--- src/rtl/mem_access_wb_stage_if.sv ---
// Signal bundle for mem_access_wb_stage: EX/MEM inputs, data-bus handshake, stall/fault
// and MEM/WB outputs. The master modport is the stage itself; slave is its environment.
interface mem_access_wb_stage_if;
  logic        RF_WENM;
  logic        DM_WENM;
  logic [1:0]  sel_ldM;
  logic [2:0]  funct3M;
  logic [4:0]  rdM;
  logic [31:0] alu_outM;
  logic [31:0] dm_wdM;
  logic [31:0] PCp4M;
  logic        dbus_req;
  logic        dbus_we;
  logic [31:0] dbus_addr;
  logic [31:0] dbus_wdata;
  logic [3:0]  dbus_be;
  logic        dbus_ack;
  logic [31:0] dbus_rdata;
  logic        stall_mem;
  logic        misalign_err;
  logic        RF_WENW;
  logic [1:0]  sel_ldW;
  logic [4:0]  rdW;
  logic [31:0] alu_outW;
  logic [31:0] ld_dataW;
  logic [31:0] PCp4W;

  modport master (
    input  RF_WENM, DM_WENM, sel_ldM, funct3M, rdM, alu_outM, dm_wdM, PCp4M,
           dbus_ack, dbus_rdata,
    output dbus_req, dbus_we, dbus_addr, dbus_wdata, dbus_be, stall_mem, misalign_err,
           RF_WENW, sel_ldW, rdW, alu_outW, ld_dataW, PCp4W
  );

  modport slave (
    output RF_WENM, DM_WENM, sel_ldM, funct3M, rdM, alu_outM, dm_wdM, PCp4M,
           dbus_ack, dbus_rdata,
    input  dbus_req, dbus_we, dbus_addr, dbus_wdata, dbus_be, stall_mem, misalign_err,
           RF_WENW, sel_ldW, rdW, alu_outW, ld_dataW, PCp4W
  );
endinterface

--- src/rtl/mem_access_wb_stage.sv ---
// MEM-stage data-bus access unit fused with the MEM/WB pipeline register.
// Define MEM_TIMEOUT_EN to abort bus waits after TIMEOUT_CYC stalled cycles.
module mem_access_wb_stage #(
  parameter int TIMEOUT_CYC = 16
) (
  input logic                   clk,
  input logic                   rst,
  mem_access_wb_stage_if.master bus
);

  typedef enum logic [0:0] {ST_IDLE = 1'b0, ST_WAIT = 1'b1} state_e;

  state_e      r_state;
  state_e      w_state_nxt;
  logic [1:0]  w_a;
  logic        w_is_store;
  logic        w_is_load;
  logic        w_access;
  logic        w_code_ok;
  logic        w_bad;
  logic        w_tmo;
  logic        w_want;
  logic        w_abort;
  logic        w_req;
  logic        w_complete;
  logic [3:0]  w_be;
  logic [31:0] w_wdata;
  logic        r_rf_wen;
  logic [1:0]  r_sel_ld;
  logic [4:0]  r_rd;
  logic [31:0] r_alu_out;
  logic [31:0] r_ld_data;
  logic [31:0] r_pcp4;
  logic        r_misalign;

  function automatic logic [31:0] load_extend(input logic [31:0] rdata, input logic [1:0] a,
                                              input logic [2:0] f3);
    logic [7:0]  b;
    logic [15:0] h;
    case (a)
      2'd0:    b = rdata[7:0];
      2'd1:    b = rdata[15:8];
      2'd2:    b = rdata[23:16];
      default: b = rdata[31:24];
    endcase
    h = a[1] ? rdata[31:16] : rdata[15:0];
    case (f3)
      3'b000:  load_extend = {{24{b[7]}}, b};
      3'b001:  load_extend = {{16{h[15]}}, h};
      3'b100:  load_extend = {24'h000000, b};
      3'b101:  load_extend = {16'h0000, h};
      default: load_extend = rdata;
    endcase
  endfunction

  // Access decode plus width-code legality and alignment check
  always_comb begin
    w_a        = bus.alu_outM[1:0];
    w_is_store = bus.DM_WENM;
    w_is_load  = !bus.DM_WENM && (bus.sel_ldM == 2'b01);
    w_access   = w_is_store || w_is_load;
    case (bus.funct3M)
      3'b000, 3'b001, 3'b010: w_code_ok = 1'b1;
      3'b100, 3'b101:         w_code_ok = w_is_load;
      default:                w_code_ok = 1'b0;
    endcase
    w_bad = w_access && (!w_code_ok
                         || ((bus.funct3M[1:0] == 2'b01) && w_a[0])
                         || ((bus.funct3M[1:0] == 2'b10) && (w_a != 2'b00)));
  end

`ifdef MEM_TIMEOUT_EN
  logic [7:0] r_wait_cnt;

  // Counts WAIT cycles; cleared whenever the FSM is idle
  always_ff @(posedge clk) begin
    if (!rst) begin
      r_wait_cnt <= 8'd0;
    end else if (r_state == ST_WAIT) begin
      r_wait_cnt <= r_wait_cnt + 8'd1;
    end else begin
      r_wait_cnt <= 8'd0;
    end
  end

  // The initial IDLE request cycle counts as one stalled cycle of the budget
  assign w_tmo = (r_state == ST_WAIT) && (r_wait_cnt == 8'(TIMEOUT_CYC - 1));
`else
  logic [7:0] w_unused_tmo_cyc;
  assign w_unused_tmo_cyc = 8'(TIMEOUT_CYC);
  assign w_tmo            = 1'b0;
`endif

  // Request/abort/complete; an ack in the timeout cycle still completes the transfer
  always_comb begin
    w_want     = rst && w_access && !w_bad;
    w_abort    = w_want && w_tmo && !bus.dbus_ack;
    w_req      = w_want && !w_abort;
    w_complete = w_req && bus.dbus_ack;
  end

  // Byte-lane steering; lanes depend only on held inputs so they stay stable in WAIT
  always_comb begin
    w_be    = 4'b0000;
    w_wdata = 32'h0000_0000;
    if (w_is_store) begin
      case (bus.funct3M[1:0])
        2'b00: begin
          w_be    = 4'b0001 << w_a;
          w_wdata = {4{bus.dm_wdM[7:0]}};
        end
        2'b01: begin
          w_be    = w_a[1] ? 4'b1100 : 4'b0011;
          w_wdata = {2{bus.dm_wdM[15:0]}};
        end
        2'b10: begin
          w_be    = 4'b1111;
          w_wdata = bus.dm_wdM;
        end
        default: begin
          w_be    = 4'b0000;
          w_wdata = 32'h0000_0000;
        end
      endcase
    end else if (w_is_load) begin
      w_be = 4'b1111;
    end else begin
      w_be = 4'b0000;
    end
  end

  // Next-state logic
  always_comb begin
    w_state_nxt = ST_IDLE;
    case (r_state)
      ST_IDLE: w_state_nxt = (w_req && !bus.dbus_ack) ? ST_WAIT : ST_IDLE;
      ST_WAIT: w_state_nxt = (w_req && !bus.dbus_ack) ? ST_WAIT : ST_IDLE;
      default: w_state_nxt = ST_IDLE;
    endcase
  end

  // FSM state register
  always_ff @(posedge clk) begin
    if (!rst) begin
      r_state <= ST_IDLE;
    end else begin
      r_state <= w_state_nxt;
    end
  end

  // MEM/WB register: capture on completion or non-access, otherwise insert a bubble
  always_ff @(posedge clk) begin
    if (!rst) begin
      r_rf_wen   <= 1'b0;
      r_sel_ld   <= 2'b00;
      r_rd       <= 5'd0;
      r_alu_out  <= 32'h0000_0000;
      r_ld_data  <= 32'h0000_0000;
      r_pcp4     <= 32'h0000_0000;
      r_misalign <= 1'b0;
    end else if (w_complete || !w_access) begin
      r_rf_wen   <= bus.RF_WENM;
      r_sel_ld   <= bus.sel_ldM;
      r_rd       <= bus.rdM;
      r_alu_out  <= bus.alu_outM;
      r_ld_data  <= (w_is_load && w_complete) ?
                    load_extend(bus.dbus_rdata, w_a, bus.funct3M) : 32'h0000_0000;
      r_pcp4     <= bus.PCp4M;
      r_misalign <= 1'b0;
    end else begin
      r_rf_wen   <= 1'b0;
      r_sel_ld   <= 2'b00;
      r_rd       <= 5'd0;
      r_alu_out  <= 32'h0000_0000;
      r_ld_data  <= 32'h0000_0000;
      r_pcp4     <= 32'h0000_0000;
      r_misalign <= w_bad || w_abort;
    end
  end

  assign bus.dbus_req     = w_req;
  assign bus.dbus_we      = bus.DM_WENM;
  assign bus.dbus_addr    = {bus.alu_outM[31:2], 2'b00};
  assign bus.dbus_wdata   = w_wdata;
  assign bus.dbus_be      = w_be;
  assign bus.stall_mem    = w_req && !bus.dbus_ack;
  assign bus.misalign_err = r_misalign;
  assign bus.RF_WENW      = r_rf_wen;
  assign bus.sel_ldW      = r_sel_ld;
  assign bus.rdW          = r_rd;
  assign bus.alu_outW     = r_alu_out;
  assign bus.ld_dataW     = r_ld_data;
  assign bus.PCp4W        = r_pcp4;

endmodule

--- src/flat_wrapper.sv ---
// flat-port wrapper written by rule: the top's interface ports become plain ports
module mem_access_wb_stage_flat 
#(
  parameter int TIMEOUT_CYC = 16
)
  (clk, rst, bus_RF_WENM, bus_DM_WENM, bus_sel_ldM, bus_funct3M, bus_rdM, bus_alu_outM, bus_dm_wdM, bus_PCp4M, bus_dbus_ack, bus_dbus_rdata, bus_dbus_req, bus_dbus_we, bus_dbus_addr, bus_dbus_wdata, bus_dbus_be, bus_stall_mem, bus_misalign_err, bus_RF_WENW, bus_sel_ldW, bus_rdW, bus_alu_outW, bus_ld_dataW, bus_PCp4W);
  mem_access_wb_stage_if bus_i ();
  input logic clk;
  input logic rst;
  input wire logic [$bits(bus_i.RF_WENM)-1:0] bus_RF_WENM;
  input wire logic [$bits(bus_i.DM_WENM)-1:0] bus_DM_WENM;
  input wire logic [$bits(bus_i.sel_ldM)-1:0] bus_sel_ldM;
  input wire logic [$bits(bus_i.funct3M)-1:0] bus_funct3M;
  input wire logic [$bits(bus_i.rdM)-1:0] bus_rdM;
  input wire logic [$bits(bus_i.alu_outM)-1:0] bus_alu_outM;
  input wire logic [$bits(bus_i.dm_wdM)-1:0] bus_dm_wdM;
  input wire logic [$bits(bus_i.PCp4M)-1:0] bus_PCp4M;
  input wire logic [$bits(bus_i.dbus_ack)-1:0] bus_dbus_ack;
  input wire logic [$bits(bus_i.dbus_rdata)-1:0] bus_dbus_rdata;
  output wire logic [$bits(bus_i.dbus_req)-1:0] bus_dbus_req;
  output wire logic [$bits(bus_i.dbus_we)-1:0] bus_dbus_we;
  output wire logic [$bits(bus_i.dbus_addr)-1:0] bus_dbus_addr;
  output wire logic [$bits(bus_i.dbus_wdata)-1:0] bus_dbus_wdata;
  output wire logic [$bits(bus_i.dbus_be)-1:0] bus_dbus_be;
  output wire logic [$bits(bus_i.stall_mem)-1:0] bus_stall_mem;
  output wire logic [$bits(bus_i.misalign_err)-1:0] bus_misalign_err;
  output wire logic [$bits(bus_i.RF_WENW)-1:0] bus_RF_WENW;
  output wire logic [$bits(bus_i.sel_ldW)-1:0] bus_sel_ldW;
  output wire logic [$bits(bus_i.rdW)-1:0] bus_rdW;
  output wire logic [$bits(bus_i.alu_outW)-1:0] bus_alu_outW;
  output wire logic [$bits(bus_i.ld_dataW)-1:0] bus_ld_dataW;
  output wire logic [$bits(bus_i.PCp4W)-1:0] bus_PCp4W;
  assign bus_i.RF_WENM = bus_RF_WENM;
  assign bus_i.DM_WENM = bus_DM_WENM;
  assign bus_i.sel_ldM = bus_sel_ldM;
  assign bus_i.funct3M = bus_funct3M;
  assign bus_i.rdM = bus_rdM;
  assign bus_i.alu_outM = bus_alu_outM;
  assign bus_i.dm_wdM = bus_dm_wdM;
  assign bus_i.PCp4M = bus_PCp4M;
  assign bus_i.dbus_ack = bus_dbus_ack;
  assign bus_i.dbus_rdata = bus_dbus_rdata;
  assign bus_dbus_req = bus_i.dbus_req;
  assign bus_dbus_we = bus_i.dbus_we;
  assign bus_dbus_addr = bus_i.dbus_addr;
  assign bus_dbus_wdata = bus_i.dbus_wdata;
  assign bus_dbus_be = bus_i.dbus_be;
  assign bus_stall_mem = bus_i.stall_mem;
  assign bus_misalign_err = bus_i.misalign_err;
  assign bus_RF_WENW = bus_i.RF_WENW;
  assign bus_sel_ldW = bus_i.sel_ldW;
  assign bus_rdW = bus_i.rdW;
  assign bus_alu_outW = bus_i.alu_outW;
  assign bus_ld_dataW = bus_i.ld_dataW;
  assign bus_PCp4W = bus_i.PCp4W;
  mem_access_wb_stage #(.TIMEOUT_CYC(TIMEOUT_CYC)) u_core (.clk(clk), .rst(rst), .bus(bus_i));
endmodule
--- config.mk ---
export PLATFORM = asap7
export DESIGN_NAME = mem_access_wb_stage_flat
export DESIGN_NICKNAME = d
export VERILOG_FILES = /design/src/rtl/mem_access_wb_stage_if.sv /design/src/rtl/mem_access_wb_stage.sv /design/src/flat_wrapper.sv
export SDC_FILE = /design/constraint.sdc
export NUM_CORES = 1
export LEC_CHECK = 0
export ABC_AREA = 1
export BUFFER_PORTS_ARGS = -buffer_cell BUFx2_ASAP7_75t_R
export CAP_MARGIN = 20
export CORE_MARGIN = 1
export CORE_UTILIZATION = 46
export CORNER = WC
export CTS_BUF_LIST = BUFx4_ASAP7_75t_R BUFx8_ASAP7_75t_R
export DETAILED_ROUTE_END_ITERATION = 6
export HOLD_SLACK_MARGIN = 6.0
export PLACE_DENSITY = 0.81
export SETUP_SLACK_MARGIN = 10.0
export SLEW_MARGIN = 20
export SYNTH_ARGS = -nofsm -noshare
export SYNTH_HDL_FRONTEND = slang
export SYNTH_SLANG_ARGS = --single-unit
export TNS_END_PERCENT = 1
--- constraint.sdc ---
# times in ps, capacitances in fF
create_clock -name clk -period 301 [get_ports clk]
set_input_delay 30.1 -clock clk [delete_from_list [all_inputs] [get_ports clk]]
set_output_delay 30.1 -clock clk [all_outputs]
set_load 2 [all_outputs]
==> qor.txt, run 1 <==
Synth area leader - DFFHQNx1
Worst EP required - 271 ps
Std-Cell Rows - 52
Final Cell Area - 136 um2
final period utilization - 97.7%
Initial DRT Pass Iterations - 4
Ports - 319
DRT iter0 DRCs - 118
CTS tree - built
core area - 198 um2
Crit Path Max Fanout - 7
unrepaired setup endpoints after global routing - yes
Max-Cap Viols - 0
CTS root buffer - BUFx4
nets@finish - 1380
DRC Markers - 0
pin count of the biggest net entering global routing - 21
# diodes - 0
compound-cell area share of the yosys netlist - 10.3%
Pins Over Slew Limit - 0
share of cells above drive strength 1 - 62.7%
Comb power frac - 33.0%
Critical Path Sink Type - primary output
total CTS buffers - 9
worst min path class - input pin to flip-flop
cell-internal power - 517 uW
Finish-stage setup viols - 0
Mean Syn Cell Area - 0.131 um2
main area contributors after synthesis - DFFHQNx1 33%, NOR3x2 20%, INVx1 9.5%
GRT Util Overall - 11.8%
total power - 770 uW
DR vias - 7501
critical path class - input pin to primary output
Main synth FF type - DFFHQNx1
mapped cell area - 91.9 um2
DRT Wirelength - 2490 um
Bufs on Longest Clock Path - 2
VDD IR max - 2.56 mV
switching share of total power - 32.7%
IO Port Bufs - 316
Area after DPL - 119 um2
first-pass GRT wire length - 3930 um
top cell type's share of synthesized area - 33.3%
Die Wd - 16.1 um
Final Critical Period - 294 ps
sequential power share - 43.7%
Max-Slew Margin vs Limit - 60.8%
Arr. time, crit path - 264 ps
Yosys reg bits - 105
ys async rst share - 0%
clock-pin slew on the worst setup and hold paths - 52 ps
Simple-Gate Fraction of Synth Area - 38.5%
hold path cells - 5
hold_ws - 10.3 ps
via/cell ratio - 5.57
Ys Warns - 1
Final GP Congestion - 0.601
outcome - complete, no violations
XOR/XNOR Fraction of Synth Area - 0%
clock sinks - 105
fmax - 3400 MHz
H-Tree Depth - 3
WL/cell - 1.85 um
pwr/cell area - 5660 nW/um2
Initial Util - 46.4%
Overflow after GRT - 0
Die Area - 260 um2
Psw - 252 uW
vias in the first global route - 8026
Die Ht - 16.1 um
CP Launch Type - input pin
largest family of logic cells by synthesized area - simple AND/OR/NAND/NOR gates
adder-cell share of the synthesized area - 0%
P_leak - 1.70 uW
Unique masters post-synth - 33
worst slew pin tran - 125 ps
Detailed Place HPWL - 1790 um
DRT antenna net count - 0
share of the yosys chip area belonging to registers - 33.3%
Hold Fails Final Rpt - 0
Clk pwr share - 23.3%
Mapped Cells - 699
Area growth syn-to-layout - 48.1%
## final timing paths
path    startpoint                  end  slack, ps
max    bus_DM_WENM       bus_dbus_be[2]          7
min   bus_PCp4M[1]  u_core.bus.PCp4W[1]         10
## worst max-delay path, stage by stage
cell    delay (ps)
BUFx2           27
INVx3           18
BUFx6f          34
AO21x1          38
AO21x1          40
OA21x2          39
BUFx2           35
## state kept, by name (all words and copies together) (netlist names)
| name | count |
|---|---|
| u_core.bus.misalign_err | 1 |
| u_core.bus.sel_ldW | 2 |
| u_core.bus.alu_outW | 32 |
| u_core.bus.PCp4W | 32 |
| u_core.bus.ld_dataW | 32 |
| u_core.bus.rdW | 5 |
| u_core.bus.RF_WENW | 1 |
## repair_timing
item / 4_1_cts / 5_1_grt
setup buffers: 3 / 0
pin swaps: 4 / 2
endpoints found under the setup margin: 37 / 27
hold buffers: 187 / 0
resized for setup: 26 / 3
endpoints found under the hold margin: 103 / 0
cloned: 2 / 0
## layer usage
| layer | up-vias | wire length (um) | part of all wire [%] | track usage, % |
|---|---|---|---|---|
| M4 | 187 | 284 | 11 | 4.98 |
| M2 | 3759 | 753 | 30 | 20.9 |
| M7 | - | 0 | 0 | 0 |
| M3 | 532 | 1280 | 51 | 26.2 |
| M1 | 3023 | - | - | - |
| M6 | 0 | 0 | 0 | 0 |
| M5 | 0 | 175 | 7.0 | 5.23 |
## cell type report
| cell class | count | area, um2 |
|---|---|---|
| flip-flops and latches | 105 | 30.6 |
| clock inverters | 6 | 0.787 |
| clock buffers | 10 | 1.09 |
| multi-input cells | 317 | 45.0 |
| repair buffers | 595 | 46.1 |
| inverters | 207 | 9.33 |
| tie cells | 2 | 0.0875 |
| well taps | 104 | 3.03 |
| fillers | 859 | 61.8 |
## cell families (layout without fill, tap and decap cells)
| logic type | after synthesis | in the layout |
|---|---|---|
| AND/OR/NAND/NOR | 231 | 231 |
| AO/OA/AOI/OAI | 86 | 86 |
| other | 1 | 2 |
| flip-flops | 105 | 105 |
| buffers and inverters | 276 | 818 |
## layout by cell type, fill, tap and decap left out, types with 4 or more instances in the layout
master,n
NOR3x2,62
NOR2x2,24
BUFx6f,30
AOI22x1,9
AO21x1,22
AND2x2,44
BUFx2,537
BUFx4,9
OAI21x1,8
NOR2x1,46
AOI21x1,25
BUFx3,24
NOR3x1,12
NAND2x1,28
INVx4,4
INVx2,5
OA21x2,17
DFFHQNx1,105
INVx1,197
## synth_stat cells, drive strengths merged, types with 8 or more instances
library cell / number
OAI21: 8
OA21: 17
AO21: 23
NOR2: 70
AND2: 45
NOR3: 74
BUF: 69
DFFHQN: 105
NAND2: 31
INV: 207
AOI21: 25
AOI22: 9
## stage by stage
step                setup TNS [ps]  utilization [%]  cells  worst slack, ps
floorplan                    -1118                -    700            -30.1
global route                     0             68.8   1346             2.35
global placement             -3750             60.4   1138            -40.2
detailed placement           -4413             60.4   1138            -47.1
finish                           0             68.8   1346             7.04
CTS                              0             68.7   1346             7.94
## power groups by stage
stage          clock (uW)  sequential, uW  combinational, uW
6_report              179             336                254
5_1_grt               190             337                265
4_1_cts               179             336                252
3_5_place_dp            0             350                215
3_3_place_gp            0             350                213
2_1_floorplan           0             350                146
Note: power is estimated with default switching activity, not from simulation.
==> run 2: changes to the inputs <==
--- a/config.mk
+++ b/config.mk
@@ -5,19 +5,19 @@
 export SDC_FILE = /design/constraint.sdc
 export NUM_CORES = 1
 export LEC_CHECK = 0
-export ABC_AREA = 1
 export BUFFER_PORTS_ARGS = -buffer_cell BUFx2_ASAP7_75t_R
 export CAP_MARGIN = 20
+export CELL_PAD_IN_SITES_DETAIL_PLACEMENT = 1
+export CELL_PAD_IN_SITES_GLOBAL_PLACEMENT = 1
 export CORE_MARGIN = 1
-export CORE_UTILIZATION = 46
+export CORE_UTILIZATION = 32
 export CORNER = WC
 export CTS_BUF_LIST = BUFx4_ASAP7_75t_R BUFx8_ASAP7_75t_R
 export DETAILED_ROUTE_END_ITERATION = 6
 export HOLD_SLACK_MARGIN = 6.0
-export PLACE_DENSITY = 0.81
+export PLACE_DENSITY = 0.8
 export SETUP_SLACK_MARGIN = 10.0
 export SLEW_MARGIN = 20
 export SYNTH_ARGS = -nofsm -noshare
 export SYNTH_HDL_FRONTEND = slang
 export SYNTH_SLANG_ARGS = --single-unit
-export TNS_END_PERCENT = 1
==> run 2 against run 1 <==
- core utilization fell by 16 points
- first-iteration DRC count grew 7.6%
- final cell count shrank 7.2%
- critical path depth fell by 5
- wire length is 22% higher
- flip-flop and latch count is the same
- via count about the same
- die area increased by 16%
- design area down 11%
- global-route usage down 0.40 points
- clock power hardly changed
- critical path type is now flip-flop to primary output
- critical endpoint is now bus_alu_outW[6]
==> qor.txt, run 2 <==
setup ws final - 13.3 ps
Pins Over Slew Limit - 0
Die Area - 301 um2
Max-Slew Margin vs Limit - 66.7%
setup TNS - 0 ps
worst min path class - input pin to flip-flop
P_leak - 1.75 uW
WL/cell - 2.44 um
clock-pin slew on the worst setup and hold paths - 50 ps
CTS root buffer - BUFx4
FILL cells - 1770
Overflow after GRT - 0
Mapped Cells - 584
pin count of the biggest net entering global routing - 30
Initial DRT Pass Iterations - 4
DR vias - 7496
ys async rst share - 0%
total power - 747 uW
Die Ht - 17.4 um
share of the yosys chip area belonging to registers - 40.6%
hold_ws - 8.83 ps
worst slew pin tran - 107 ps
Synth area leader - DFFHQNx1
Max-Cap Viols - 0
unrepaired setup endpoints after global routing - no
main area contributors after synthesis - DFFHQNx1 41%, AND2x4 14%, OA21x2 7.2%
CP Launch Type - flip-flop
outcome - complete, no violations
most frequent cell after synthesis - INVx1
Initial Util - 32.7%
via/cell ratio - 6.00
VDD IR max - 2.90 mV
Bufs on Longest Clock Path - 2
DRT iter0 DRCs - 127
Crit Path Max Fanout - 1
total CTS buffers - 9
Final Critical Period - 288 ps
Die Wd - 17.4 um
critical path class - flip-flop to primary output
share of cells above drive strength 1 - 70.6%
H-Tree Depth - 3
# diodes - 0
cells along the critical path - INVx1 > BUFx2
Mean Syn Cell Area - 0.129 um2
Critical Path Sink Type - primary output
DRT antenna net count - 0
Std-Cell Rows - 56
Unique masters post-synth - 30
Hold Fails Final Rpt - 0
DRC Markers - 0
pre-CTS setup slack - -74.0 ps
vias in the first global route - 7315
Crit-path slowest cell - DFFHQNx1
mapped cell area - 75.5 um2
Ys Warns - 1
Detailed Place HPWL - 1870 um
top cell type's share of synthesized area - 40.6%
pwr/cell area - 6160 nW/um2
area occupied by multi-input gates - 33.4 um2
Worst EP required - 271 ps
Area growth syn-to-layout - 60.6%
most frequent cells in the layout - 557 x BUFx2, 112 x INVx1, 105 x DFFHQNx1
fmax - 3480 MHz
IO Port Bufs - 316
GRT Max-Usage Layer - M3
Main synth FF type - DFFHQNx1
DRT Wirelength - 3050 um
grt M3 use - 23.4%
Finished Core Util - 52.5%
Final GP Congestion - 0.562
M4 usage - 6.02%
CTS tree - built
GRT Util Overall - 11.4%
GR Layer Usage M2 - 23.1%
clock sinks - 105
Arr. time, crit path - 258 ps
Finish-stage setup viols - 0
Ports - 319
CP max stage delay - 93 ps
first-pass GRT wire length - 4270 um
Synth top cells by count - 117 x INVx1, 105 x DFFHQNx1, 70 x AND2x4
core area - 231 um2
Sequential Area - 30.6 um2
nets@finish - 1275
commonest non-fill, non-tap cell in the layout - BUFx2
final period utilization - 95.6%
Yosys reg bits - 105
run 2: cell types whose count changed in the layout (fill, tap and decap cells not counted), sizes merged, moves of 9 or more:
cell | previous run | this run
AO21 | 23 | 14
INV | 212 | 123
OA21 | 17 | 53
AO32 | 1 | 15
AND3 | 4 | 19
AOI22 | 9 | 0
NOR2 | 70 | 2
NOR3 | 74 | 1
AND2 | 45 | 103
run 2: metrics by stage:
step           instance area (um2)  std cells
2_1_floorplan                 75.7        585
4_1_cts                        119       1221
3_5_place_dp                  99.5        992
3_3_place_gp                  99.5        992
6_report                       121       1249
5_1_grt                        121       1249
run 2: worst max-delay path: cells and delay by family (launching register included):
family   cells  cell delay, ps
flops        1              93
buf+inv      2              66
run 2: cell families after synthesis:
logic type | after synthesis | share of synthesized area, %
DFF | 105 | 40.6
other | 1 | 0.0579
buffers and inverters | 184 | 16.0
AOI/OAI and AO/OA | 123 | 17.8
and+or+nand+nor | 171 | 25.6
run 2: final timing paths:
path                          startpoint                       to  depth (start not counted)
setup / recovery  u_core.bus.alu_outW[6]          bus_alu_outW[6]                          2
hold / removal          bus_alu_outM[23]  u_core.bus.alu_outW[23]                          4
run 2: per-layer routing:
layer / routed length [um] / vias up / part of all wire [%]
M1: - / 2859 / -
M2: 1060 / 3891 / 35
M3: 1460 / 611 / 48
M4: 404 / 129 / 13
M5: 122 / 6 / 4.0
M6: 0 / 0 / 0
M7: 0 / - / 0
run 2: layout make-up:
type	instances	area share, %
Clock buffer	9	0.757
Inverter	118	4.39
Clock inverter	7	0.950
Timing Repair Buffer	602	38.3
Tie cell	2	0.0721
Multi-Input combinational cell	294	27.5
Tap cell	112	2.69
Sequential cell	105	25.2
run 2: repair_timing:
item	in CTS	in global routing
hold buffers	204	23
cloned	1	0
hold endpoints to repair	104	23
setup endpoints to repair	38	42
pin swaps	5	7
setup buffers	9	5
gates resized for setup	49	14
run 2: report_power, final:
part | switching (uW) | leakage [uW] | total [uW] | internal, uW
logic | 101 | 1.44 | 227 | 124
clock network | 122 | 0.0282 | 179 | 56.3
registers | 4.79 | 0.277 | 342 | 337
total | 228 | 1.75 | 747 | 517
==> run 3: changes to the inputs <==
--- a/config.mk
+++ b/config.mk
@@ -5,11 +5,12 @@
 export SDC_FILE = /design/constraint.sdc
 export NUM_CORES = 1
 export LEC_CHECK = 0
+export ABC_CLOCK_PERIOD_IN_PS = 301
 export BUFFER_PORTS_ARGS = -buffer_cell BUFx2_ASAP7_75t_R
 export CAP_MARGIN = 20
 export CELL_PAD_IN_SITES_DETAIL_PLACEMENT = 1
 export CELL_PAD_IN_SITES_GLOBAL_PLACEMENT = 1
-export CORE_MARGIN = 1
+export CORE_MARGIN = 3
 export CORE_UTILIZATION = 32
 export CORNER = WC
 export CTS_BUF_LIST = BUFx4_ASAP7_75t_R BUFx8_ASAP7_75t_R
==> run 3 against run 2 <==
- combinational power increased by 2%
- critical endpoint is now u_core.bus.alu_outW[7]
- count of clock-buffer cells in the layout increased by 1
- largest cell class unchanged
- clock power about the same
- sequential power about the same
- power increased by 1.2%
- wire length increased by 20%
- global-route usage decreased by 2.8 points
- flip-flop and latch count unchanged
- sequential share of layout area decreased by 0.32 points
- critical path depth increased by 5
==> qor.txt, run 3 (synthesized netlist as in run 2, its figures left out) <==
core area - 227 um2
DRT Wirelength - 3650 um
DRT iter0 DRCs - 95
worst slew pin tran - 116 ps
Finished Core Util - 54.1%
Die Ht - 21.4 um
WL M3 - 1510 um
DRC Markers - 0
Std-Cell Rows - 55
Arr. time, crit path - 372 ps
commonest non-fill, non-tap cell in the layout - BUFx2
Initial DRT Pass Iterations - 4
Finish-stage setup viols - 0
H-Tree Depth - 3
nets@finish - 1292
Max-Slew Margin vs Limit - 63.8%
Crit Path Max Fanout - 20
Area growth syn-to-layout - 62.7%
Bufs on Longest Clock Path - 2
vias in the first global route - 7276
total CTS buffers - 9
GRT Util Overall - 8.62%
pwr/cell area - 6150 nW/um2
Placed Cells - 991
WL/cell - 2.89 um
Final GP Congestion - 0.549
Pins Over Slew Limit - 0
final period utilization - 98.1%
clock sinks - 105
Max-Cap Viols - 0
IO Port Bufs - 316
unrepaired setup endpoints after global routing - yes
CTS root buffer - BUFx4
VDD IR max - 2.43 mV
fmax - 3390 MHz
setup ws final - 5.58 ps
Die Area - 456 um2
DRT antenna net count - 0
Overflow after GRT - 0
M4 Wirelength - 661 um
total power - 756 uW
Detailed Place HPWL - 2460 um
pin count of the biggest net entering global routing - 27
Worst EP required - 377 ps
M2 wire length - 1250 um
pre-CTS setup slack - -86.4 ps
Ports - 319
first-pass GRT wire length - 4780 um
Initial Util - 33.3%
CP Launch Type - input pin
Hold Fails Final Rpt - 0
outcome - complete, no violations
via/cell ratio - 5.94
critical path class - input pin to flip-flop
P_leak - 1.77 uW
clock-pin slew on the worst setup and hold paths - 48 ps
DR vias - 7505
Critical Path Sink Type - flip-flop
share of cells above drive strength 1 - 70.9%
Final Critical Period - 295 ps
FILL cells - 1757
worst min path class - input pin to flip-flop
most frequent cells in the layout - 575 x BUFx2, 113 x INVx1, 105 x DFFHQNx1
CTS tree - built
# diodes - 0
Die Wd - 21.4 um
post-route insts no fill - 1263
==> run 3: cell types whose count changed in the layout (fill, tap and decap cells not counted), moves of 2 or more <==
| cell | previous run | this run |
|---|---|---|
| BUFx4f | 2 | 4 |
| BUFx2 | 557 | 575 |
| BUFx6f | 24 | 16 |
| INVx3 | 2 | 0 |
| BUFx12f | 1 | 5 |
==> run 3: power by group <==
group	internal, uW	switching [uW]	total, uW
combinational	128	103	232
clock	62.3	120	182
sequential	337	4.49	341
==> run 3: final cells by class <==
| type | instances | area, um2 | area share (%) |
|---|---|---|---|
| Clock buffer | 10 | 1.09 | 0.890 |
| Clock inverter | 5 | 1.02 | 0.831 |
| Inverter | 118 | 5.28 | 4.30 |
| Multi-Input combinational cell | 294 | 33.4 | 27.2 |
| Sequential cell | 105 | 30.6 | 24.9 |
| Tap cell | 110 | 3.21 | 2.61 |
| Tie cell | 2 | 0.0875 | 0.0712 |
| Timing Repair Buffer | 619 | 48.1 | 39.2 |
==> run 3: final timing paths <==
check	startpoint	end	cells past startpoint
setup / recovery	bus_alu_outM[1]	u_core.bus.alu_outW[7]	7
hold / removal	bus_PCp4M[5]	u_core.bus.PCp4W[5]	4
==> run 3: timing repair <==
action,CTS,global route
hold buffers,204,40
setup buffers,10,2
setup endpoints to repair,38,62
hold endpoints to repair,104,40
gates resized for setup,51,27
cloned,1,1
pin swaps,12,4
==> run 3: critical path: stages <==
cell and delay (ps):
BUFx12f 21, OR4x1 73, AOI21x1 27, BUFx2 37
AO32x2 72, BUFx10 62, AND2x4 37
==> run 3: metrics by stage <==
step           instance area, um2  hold WS [ps]  setup TNS, ps
2_1_floorplan                75.7          37.8              0
3_3_place_gp                 99.1          64.3          -9020
3_5_place_dp                 99.1          64.6          -9225
4_1_cts                       119         0.779              0
5_1_grt                       123          5.28              0
6_report                      123          11.6              0
==> run 3: metal layers <==
layer  up-vias  track usage, %
M1        2892               -
M3         543            15.2
M5           2            3.37
M7           -               0
M4         136            7.72
M2        3932            16.4
M6           0               0
